**src/rtl/tick_timer_pkg.sv**
```systemverilog
// tick_timer_pkg: shared state encoding and default widths for the tick timer
package tick_timer_pkg;

    localparam int CNT_W_DEF = 8;

    typedef logic [0:0] state_t;

    localparam state_t IDLE = 1'b0;
    localparam state_t RUN  = 1'b1;

endpackage

```
**src/rtl/tick_timer_edge_sync.sv**
```systemverilog
// edge_sync: synchronizes an asynchronous level and emits a registered one-cycle pulse per rising edge
module edge_sync #(
    parameter int SYNC_STAGES = 2
) (
    input  logic clk,
    input  logic rst_n,
    input  logic d_async,
    output logic rise_pulse
);

    logic [SYNC_STAGES-1:0] sync_q;
    logic                   hist_q;
    logic                   rise_q;
    logic                   rise_d;

    assign rise_d     = sync_q[SYNC_STAGES-1] & ~hist_q;
    assign rise_pulse = rise_q;

    // shift the async level through the synchronizer, remember the last synced value, register the edge
    always_ff @(posedge clk or negedge rst_n) begin
        if (!rst_n) begin
            sync_q <= '0;
            hist_q <= 1'b0;
            rise_q <= 1'b0;
        end else begin
            sync_q <= {sync_q[SYNC_STAGES-2:0], d_async};
            hist_q <= sync_q[SYNC_STAGES-1];
            rise_q <= rise_d;
        end
    end

endmodule

```
**src/rtl/tick_timer.sv**
```systemverilog
// tick_timer: counts down a loaded number of synchronized ticks and pulses done on expiry
module tick_timer
    import tick_timer_pkg::*;
#(
    parameter int CNT_W       = CNT_W_DEF,
    parameter int SYNC_STAGES = 2
) (
    input  logic             clk,
    input  logic             rst_n,
    input  logic             tick_in,
    input  logic             load,
    input  logic [CNT_W-1:0] load_val,
    input  logic             enable,
    output logic             tick,
    output logic [CNT_W-1:0] remaining,
    output logic             busy,
    output logic             done
);

    state_t           state_q, state_d;
    logic [CNT_W-1:0] rem_q, rem_d;
    logic             done_q, done_d;

    edge_sync #(.SYNC_STAGES(SYNC_STAGES)) u_sync (
        .clk        (clk),
        .rst_n      (rst_n),
        .d_async    (tick_in),
        .rise_pulse (tick)
    );

    assign remaining = rem_q;
    assign busy      = (state_q == RUN);
    assign done      = done_q;

    // load wins over a same-cycle tick; done is masked while already high so it never lasts two cycles
    always_comb begin
        state_d = state_q;
        rem_d   = rem_q;
        done_d  = 1'b0;
        if (load) begin
            rem_d   = load_val;
            state_d = (load_val != '0) ? RUN : IDLE;
            done_d  = (load_val == '0) & ~done_q;
        end else if (state_q == RUN && tick && enable) begin
            rem_d = rem_q - CNT_W'(1);
            if (rem_q == CNT_W'(1)) begin
                state_d = IDLE;
                done_d  = ~done_q;
            end
        end
    end

    // state, count and done pulse registers
    always_ff @(posedge clk or negedge rst_n) begin
        if (!rst_n) begin
            state_q <= IDLE;
            rem_q   <= '0;
            done_q  <= 1'b0;
        end else begin
            state_q <= state_d;
            rem_q   <= rem_d;
            done_q  <= done_d;
        end
    end

endmodule

```
**config.mk**
```make
export PLATFORM = asap7
export DESIGN_NAME = tick_timer
export DESIGN_NICKNAME = d
export VERILOG_FILES = /design/src/rtl/tick_timer_pkg.sv /design/src/rtl/tick_timer_edge_sync.sv /design/src/rtl/tick_timer.sv
export SDC_FILE = /design/constraint.sdc
export NUM_CORES = 1
export LEC_CHECK = 0
export ABC_AREA = 1
export BUFFER_PORTS_ARGS = -buffer_cell BUFx2_ASAP7_75t_R
export CAP_MARGIN = 5
export CORE_MARGIN = 1.2
export CORE_UTILIZATION = 45
export CORNER = WC
export CTS_CLUSTER_DIAMETER = 5
export CTS_CLUSTER_SIZE = 24
export DETAILED_ROUTE_END_ITERATION = 7
export PLACE_DENSITY = 0.79
export RECOVER_POWER = 100
export SLEW_MARGIN = 20
export SYNTH_ARGS = -nofsm -noshare
export SYNTH_HDL_FRONTEND = slang
export SYNTH_HIERARCHICAL = 1
export SYNTH_MINIMUM_KEEP_SIZE = 0
export SYNTH_SLANG_ARGS = --single-unit
```
**constraint.sdc**
```tcl
# times in ps, capacitances in fF
create_clock -name clk -period 280 [get_ports clk]
set_input_delay 56 -clock clk [delete_from_list [all_inputs] [get_ports clk]]
set_output_delay 56 -clock clk [all_outputs]
set_load 5 [all_outputs]
```
**asap7_excerpts/config.mk**
```make
# Some lines of asap7/config.mk
# A value set with ?= is a default, which the design's own settings replace.
export DONT_USE_CELLS          = *x1p*_ASAP7* *xp*_ASAP7*
export DONT_USE_CELLS          += SDF* ICG*
export MIN_ROUTING_LAYER       ?= M2
export MIN_CLK_ROUTING_LAYER   ?= M4
export MAX_ROUTING_LAYER       ?= M7
```
**asap7_excerpts/tech.lef**
```lef
# Some lines of asap7/lef/asap7_tech_1x_201209.lef
LAYER M1
  TYPE ROUTING ;
  DIRECTION VERTICAL ;
  PITCH 0.036 ;
  WIDTH 0.018 ;
END M1
LAYER M2
  TYPE ROUTING ;
  DIRECTION HORIZONTAL ;
  WIDTH 0.018 ;
  PITCH 0.045 0.036 ;
END M2
LAYER M3
  TYPE ROUTING ;
  DIRECTION VERTICAL ;
  PITCH 0.036 ;
  WIDTH 0.018 ;
END M3
LAYER M4
  TYPE ROUTING ;
  DIRECTION HORIZONTAL ;
  PITCH 0.048 ;
  WIDTH 0.024 ;
END M4
LAYER M5
  TYPE ROUTING ;
  DIRECTION VERTICAL ;
  PITCH 0.048 ;
  WIDTH 0.024 ;
END M5
LAYER M6
  TYPE ROUTING ;
  DIRECTION HORIZONTAL ;
  PITCH 0.064 ;
  WIDTH 0.032 ;
END M6
LAYER M7
  TYPE ROUTING ;
  DIRECTION VERTICAL ;
  PITCH 0.064 ;
  WIDTH 0.032 ;
  TYPE ROUTING ;
  DIRECTION VERTICAL ;
END M7
# Some lines of asap7/lef/asap7sc7p5t_28_R_1x_220121a.lef
SITE asap7sc7p5t
  CLASS CORE ;
  SIZE 0.054 BY 0.270 ;
END asap7sc7p5t
```
**asap7_excerpts/setRC.tcl**
```tcl
# Some lines of asap7/setRC.tcl
# kohm/um and fF/um, for estimates until the routed wires are extracted.
set_layer_rc -layer M2 -resistance 4.62311E-02 -capacitance 1.84542E-01
set_layer_rc -layer M3 -resistance 3.63251E-02 -capacitance 1.53955E-01
set_layer_rc -layer M4 -resistance 2.03083E-02 -capacitance 1.89434E-01
set_layer_rc -layer M5 -resistance 1.93005E-02 -capacitance 1.71593E-01
set_layer_rc -layer M6 -resistance 1.18619E-02 -capacitance 1.76146E-01
set_layer_rc -layer M7 -resistance 1.25311E-02 -capacitance 1.47030E-01
set_wire_rc -signal -resistance 3.23151E-02 -capacitance 1.73323E-01
set_wire_rc -clock -resistance 5.13971E-02 -capacitance 1.44549E-01
```
**asap7_excerpts/cells.lib**
```liberty
/* Parts of the Liberty data used for synthesis and timing (excerpt, values as in the source). It
   holds, for a selection of cell families, the type with the most total area after synthesis. It
   also covers part of the worst setup path after synthesis. Delay tables are given for some arcs of
   that path. Of an arc's conditions, only those that set its delay on the path are kept. The other
   tables are samples, cut to their first index points. All files have the units and conditions of
   the first. Other cells, attributes and tables are omitted. */
/* asap7/lib/NLDM/asap7sc7p5t_INVBUF_RVT_SS_nldm_220122.lib.gz */
library (asap7sc7p5t_INVBUF_RVT_SS_nldm_211120) {
  delay_model : table_lookup;
  capacitive_load_unit (1,ff);
  leakage_power_unit : "1pW";
  time_unit : "1ps";
  voltage_unit : "1V";
  nom_temperature : 100;
  nom_voltage : 0.63;
  operating_conditions (PVT_0P63V_100C) {
    process : 1;
    temperature : 100;
    voltage : 0.63;
  }
  lu_table_template (delay_template_7x7_x1) {
    variable_1 : input_net_transition;
    variable_2 : total_output_net_capacitance;
  }
  cell (INVx1_ASAP7_75t_R) {
    area : 0.04374;
    leakage_power () {
      value : 707.158;
    }
    pin (Y) {
      direction : output;
      function : "!A";
      timing () {
        related_pin : "A";
        timing_sense : negative_unate;
        timing_type : combinational;
        cell_rise (delay_template_7x7_x1) {
          index_1 ("5, 10, 20, 40, 80, 160, 320");
          index_2 ("0.72, 1.44, 2.88, 5.76, 11.52, 23.04, 46.08");
          values ( \
            "9.93603, 14.6233, 23.8787, 42.3144, 79.1168, 152.711, 299.817", \
            "11.7055, 16.4251, 25.6911, 44.1006, 80.8881, 154.471, 301.598", \
            "15.21, 20.0288, 29.3156, 47.7034, 84.4857, 158.116, 305.027", \
            "20.1677, 26.8262, 36.9058, 55.3468, 92.0173, 165.379, 312.396", \
            "26.7299, 36.0015, 49.924, 70.5385, 107.323, 180.453, 327.172", \
            "35.0102, 47.861, 67.3146, 96.2208, 137.845, 211.234, 357.597", \
            "45.5214, 63.2034, 89.6068, 130.32, 188.379, 272.288, 419.513" \
          );
        }
      }
    }
    pin (A) {
      direction : input;
      capacitance : 0.578766;
    }
  }
}
/* asap7/lib/NLDM/asap7sc7p5t_OA_RVT_SS_nldm_211120.lib.gz */
library (asap7sc7p5t_OA_RVT_SS_nldm_211120) {
  lu_table_template (delay_template_7x7_x1) {
    variable_1 : input_net_transition;
    variable_2 : total_output_net_capacitance;
  }
  cell (OAI21x1_ASAP7_75t_R) {
    area : 0.11664;
    leakage_power () {
      value : 1909.21;
    }
    pin (Y) {
      direction : output;
      function : "(!A1 * !A2) + (!B)";
      timing () {
        related_pin : "B";
        timing_sense : negative_unate;
        timing_type : combinational;
        when : "(!A1 * A2)";
        cell_rise (delay_template_7x7_x1) {
          index_1 ("5, 10, 20, 40, 80, 160, 320");
          index_2 ("0.72, 1.44, 2.88, 5.76, 11.52, 23.04, 46.08");
          values ( \
            "8.19309, 10.6471, 15.4318, 24.8415, 43.4322, 80.3532, 154.138", \
            "10.0021, 12.4443, 17.2734, 26.6699, 45.2691, 82.1106, 155.905", \
            "13.127, 16.0985, 20.9088, 30.3401, 48.9148, 85.7386, 159.617", \
            "17.3281, 21.4782, 27.9025, 37.7898, 56.5249, 93.3597, 166.807", \
            "22.5273, 28.4069, 37.5461, 51.2348, 71.7405, 108.416, 181.954", \
            "29.4795, 37.3772, 49.853, 68.9782, 97.3954, 139.059, 212.137", \
            "37.8437, 48.1842, 65.2948, 91.8773, 131.752, 189.849, 273.82" \
          );
        }
      }
    }
    pin (A1) {
      direction : input;
      capacitance : 1.02824;
    }
    pin (A2) {
      direction : input;
      capacitance : 0.874367;
    }
    pin (B) {
      direction : input;
      capacitance : 1.16756;
    }
  }
}
/* asap7/lib/NLDM/asap7sc7p5t_SEQ_RVT_SS_nldm_220123.lib */
library (asap7sc7p5t_SEQ_RVT_SS_nldm_220123) {
  power_lut_template (passive_power_template_7x1) {
    variable_1 : input_transition_time;
  }
  cell (DFFASRHQNx1_ASAP7_75t_R) {
    area : 0.37908;
    leakage_power () {
      value : 4004.39;
    }
    pin (QN) {
      direction : output;
      function : "IQN";
    }
    pin (CLK) {
      direction : input;
      capacitance : 0.433982;
      internal_power () {
        when : "(!D * !RESETN * !SETN * !QN)";
        rise_power (passive_power_template_7x1) {
          index_1 ("5, 10, 20");
          values ( \
            "0.212268, 0.210696, 0.208206" \
          );
        }
      }
    }
    pin (D) {
      direction : input;
      capacitance : 0.527811;
    }
    pin (RESETN) {
      direction : input;
      capacitance : 0.704025;
    }
    pin (SETN) {
      direction : input;
      capacitance : 1.02641;
    }
    ff (IQN,IQNN) {
      clear : "!SETN";
      clocked_on : "CLK";
      next_state : "!D";
      preset : "!RESETN";
    }
  }
}
/* asap7/lib/NLDM/asap7sc7p5t_SIMPLE_RVT_SS_nldm_211120.lib.gz */
library (asap7sc7p5t_SIMPLE_RVT_SS_nldm_211120) {
  cell (NAND2x1_ASAP7_75t_R) {
    area : 0.08748;
    leakage_power () {
      value : 1019.9;
    }
    pin (Y) {
      direction : output;
      function : "(!A) + (!B)";
    }
    pin (A) {
      direction : input;
      capacitance : 0.924899;
    }
    pin (B) {
      direction : input;
      capacitance : 0.924444;
    }
  }
}
```
# Word-level counts from Yosys, hierarchy flattened
# Cells that the tools add are included.
# W data, S select, Z words.
# word_totals
reg_bits,14
# classes
mux,9
reduce_logical,7
n_bitwise,4
eq_ne,1
addsub,1
# op_table
operator,count
$mux W8,2
$eq A8 B1 Y1 const B,1
$logic_not A8 Y1,1
$reduce_bool A8 Y1,1
$sub A8 B1 Y8 const B,1
$mux W1,7
$reduce_bool A2 Y1,2
$and A1 B1 Y1,2
$logic_and A1 B1 Y1,2
$not A1 Y1,2
$reduce_and A2 Y1,1

# Longest topological paths before layout
# logic_depth
depth_word,4
mapped_depth,6
mapped_depth_nobuf,6

# Hierarchy
# Netlist, hierarchy kept.
# by_module_without_submodules
module,seq_area_each_um2,area_each_um2,cells_per_inst,n_inst
tick_timer,3.791,11.693,88,1
edge_sync,1.516,1.910,10,1

# Least setup slack after synthesis
# Ideal clock, no wire load.
# synth_path
kind,flip-flop to flip-flop
from,register u_sync.rise_q (netlist: u_sync/rise_pulse)
to,register rem_q[2] (netlist: remaining[2])
synth_period_minus_slack_ps,314.0
required_time_ps,240.6
path_slack_ps,-34.0
path_buffers,0
arrival_time_ps,274.5
setup_ps,39.4
stages_incl_launch_ff,7
cell_sequence,DFFASRHQNx1 -> INVx1 -> NAND3x2 -> NOR2x2 -> INVx4 -> OA21x2 -> OAI21x1
# synth_between
elab_chain_cells,3
# synth_rtl
element,line,rtl
from (decl),tick_timer_edge_sync.sv:13,logic rise_q;
from (signal assigned),tick_timer_edge_sync.sv:28,rise_q <= rise_d;
$logic_and A1 B1 Y1 (2 in series),tick_timer.sv:44,end else if (state_q == RUN && tick && enable) begin
$reduce_bool A2 Y1 (no line),n/a,
to (signal assigned),tick_timer.sv:61,rem_q <= rem_d;
to (decl),tick_timer.sv:21,"logic [CNT_W-1:0] rem_q, rem_d;"
# Every way passes these cells.
# A chain may end at the register's enable or synchronous reset.

# Worst setup path after layout
# layout_path
from,register rem_q[0] (netlist: remaining[0])
to,output remaining[0]
# layout_rtl
element,line,rtl
to (decl),tick_timer.sv:15,"output logic [CNT_W-1:0] remaining,"
# No word-level cell between the ends.

# Cells and area after synthesis, for the excerpt's cell types
# synth_cell_usage
cell,count,total_area_um2
DFFASRHQNx1,14,5.307
OAI21x1,12,1.400
INVx1,14,0.612
NAND2x1,7,0.612
types not in the excerpt (22),51,5.672
all cells,98,13.603

# Worst setup path after synthesis, arc by arc
# Ideal clock, no wire load.
# synth_path_start
kind,flip-flop to flip-flop
launch_clk_at_ps,0.0
# synth_path_arcs
cell,pins,edge_in_out,input_transition_ps,load_cap_fF,cell_delay_ps
DFFASRHQNx1,CLK->QN,rise->fall,0.0,0.58,76.7
INVx1,A->Y,fall->rise,33.1,7.21,61.9
NAND3x2,C->Y,rise->fall,106.4,5.24,38.0
NOR2x2,B->Y,fall->rise,41.3,3.59,29.8
INVx4,A->Y,rise->fall,38.9,3.57,18.3
OA21x2,A1->Y,fall->fall,18.5,1.17,38.5
OAI21x1,B->Y,fall->rise,16.6,0.53,11.3
# synth_capture
arrival_time_ps,274.5
required_time_ps,240.6
path_slack_ps,-34.0

==> out/qor.yml <==
detailed_routing:
  drt-initial-drc-count: 20
  vias: 1070
  ant_nets: 0
  detail_route.vias_per_cell: 5.047
  m3_wirelength_um: 153
  dr.pass1.iters: 4
  routed-wl-m4_um: 23
  drc: 0
  wire_per_inst_um: 1.377
  wl_um: 292
  wl_m2_um: 99
floorplanning:
  placementRows: 19
  initial_core_util_pct: 48.62
  die_w_um: 7.898
  core_area_um2: 27.98
  fp.dieH_um: 7.898
  die_area_um2: 62.38
  ioPinCount: 24
setup_path:
  cp.required_ps: 224
  worstSetupPathType: "flop to primary output"
  critPathLaunchType: "flop"
  endpoint_kind: "primary output"
  crit_chain: "BUFx3 > INVx4 > BUFx6f"
  cp_top_family: "flip-flops"
  crit_fanout: 2
  worst_ep_arrival_time_ps: 264
  path_buf_inv: 3
  crit_path_max_incr_delay_ps: 113
  slowest_stage: "DFFASRHQNx1"
timing:
  skew_ps: 6.002
  holdWs_ps: 14.52
  hold_viol: 0
  tns_ps: -414.0
  max_freq_mhz: 3123
  setup_viol: 19
  tightest_slew_ps: 99.95
  period_needed_ps: 320.2
  fin_crit_sh_pct: 114.3
  final_max_slew_viol_count: 0
  rsz0062_at_grt: "true"
  max_slew_margin_pct: 68.76
  finalWorstSetupSlack_ps: -40.17
synthesis:
  synth.distinct_cells: 26
  synthAdderAreaFrac_pct: 0
  synthArstFlopShare_pct: 100.0
  synth_comb_area_leader: "simple AND/OR/NAND/NOR gates"
  synth_xor_area_share_pct: 2.358
  yosysWarningCount: 33
  ys_seq_elements: 14
  syn_inst: 98
  ys.flop_type: "DFFASRHQNx1"
  synth_compound_area_share_pct: 21.11
  syn_area_um2: 13.60
  syn_area_per_cell_um2: 0.1388
  synthSimpleGateAreaFrac_pct: 27.33
  ys_seq_area_share_pct: 39.01
min_path:
  hp-class: "input port to flop"
flow_run:
  maxCapViolCount: 0
grt:
  grt_max_degree: 15
  grt_pass1_vias: 1089
  grt_overflow: 0
  track_usage_pct: 6.484
  grt_pass1_wl_um: 483
power_and_ir_drop:
  vdd_ir_drop_max_mv: 3.768
  p_sw_w: 0.00005591
  p_comb_share_pct: 49.0
  p_clk_share_pct: 21.9
  p_seq_share_pct: 29.0
  leakage_nw: 234.6
  p_per_area_nw_per_um2: 6982
  power_w: 0.0001525
  p_int_w: 0.00009635
  switching_share_pct: 36.66
status:
  status: "finished with violations"
  violations: "setup timing"
clocking:
  cts_buffer_depth: 2
  cts_sinks: 14
  cts-root-buf: "BUFx2"
  htreeDepth: 1
  cts_tree: "done"
  numCtsBuffers: 3
  clock_latency_ps: 64
  clk_pin_slew_ps: 43
cells_and_area:
  fill_cells: 138
  layout-drive-gt1-share_pct: 60.34
  nNetsFinal: 188
  antennaDiodeCount: 0
  layout.cells.non_filler: 212
  final_cell_mix: "BUFx2, DFFASRHQNx1, TIEHIx1"
  area_growth_pct: 60.56
  layout_commonest_cell: "BUFx2"
placement:
  dp_slack_ps: -13.09
  io_buffers: 23
  gp_congestion: 0.4832
  dp_cells: 186
  dp_hpwl_um: 222
[sequential cells by signal (all words and copies together), names as in the netlist]
register	cells
u_sync/hist_q	1
busy	1
remaining	8
u_sync/rise_pulse	1
done	1
u_sync/sync_q	2
[layout make-up]
cell class	instances	area (µm²)	area share, %
well taps	38	1.108	5.073
multi-input cells	59	7.144	32.71
clock buffers	4	0.3937	1.802
flip-flops and latches	14	5.307	24.30
inverters	22	1.371	6.275
repair buffers	61	5.905	27.04
tie cells	14	0.6124	2.804
[power by group through the flow]
stage	Sequential (W)	Clock (W)	Combinational, W
floorplan	0.0000470	0	0.0000347
global placement	0.0000456	0	0.0000517
detailed placement	0.0000458	0	0.0000523
CTS	0.0000445	0.0000341	0.0000720
global route	0.0000445	0.0000363	0.0000782
finish	0.0000443	0.0000334	0.0000748
[stage by stage]
stage / utilization (%) / instance area [µm²]
after floorplan: - / 14.22
after global placement: 64.93 / 18.17
after detailed placement: 64.93 / 18.17
after CTS: 76.76 / 21.48
after global routing: 78.06 / 21.84
final: 78.06 / 21.84
[cell usage after synthesis (2+ instances only)]
cell,count,area (µm²)
NAND2x1,7,0.6124
AOI22x1,4,0.5832
AO21x1,2,0.1750
AND2x2,5,0.4374
OAI21x1,12,1.400
NOR2x2,4,0.5832
INVx1,14,0.6124
INVx2,5,0.2916
TIEHIx1,2,0.08748
NOR2x1,7,0.6124
NAND2x2,2,0.2916
OA21x2,3,0.3062
XOR2x2,2,0.3208
DFFASRHQNx1,14,5.307
NAND3x1,2,0.3208
INVx4,2,0.1750
AND3x1,2,0.1750
[worst paths after layout]
check	start	end	slack [ps]	cells past startpoint
max	remaining[0]	remaining[0]	-40	3
min	tick_in	u_sync/sync_q[0]	15	2
max reg2reg	remaining[2]	remaining[4]	-34	7
min reg2reg	u_sync/sync_q[0]	u_sync/sync_q[1]	67	1
max in group asynchronous	rst_n	u_sync/sync_q[1]	231	2
min in group asynchronous	rst_n	remaining[7]	16	2
[what timing repair did]
| action | CTS | global route |
|---|---|---|
| gates resized for setup | 59 | 4 |
| hold buffers | 2 | 0 |
| pin swaps | 6 | 1 |
| setup buffers | 17 | 4 |
| endpoints found under the hold margin | 15 | 0 |
| endpoints found under the setup margin | 21 | 21 |
[routing by layer]
layer	up-vias	track usage, %	share of wire, %
M6	0	0	0
M2	570	12.41	34
M5	0	3.081	5.5
M4	18	2.254	7.9
M1	441	-	-
M3	41	13.89	52
M7	-	0	0
[cells by family after synthesis]
logic type / count (synthesis)
and+or+nand+nor: 33
AOI/OAI and AO/OA: 24
buffers and inverters: 23
DFF: 14
xor gates and xnor gates: 2
other: 2
Power figures use the tool's default switching activity.
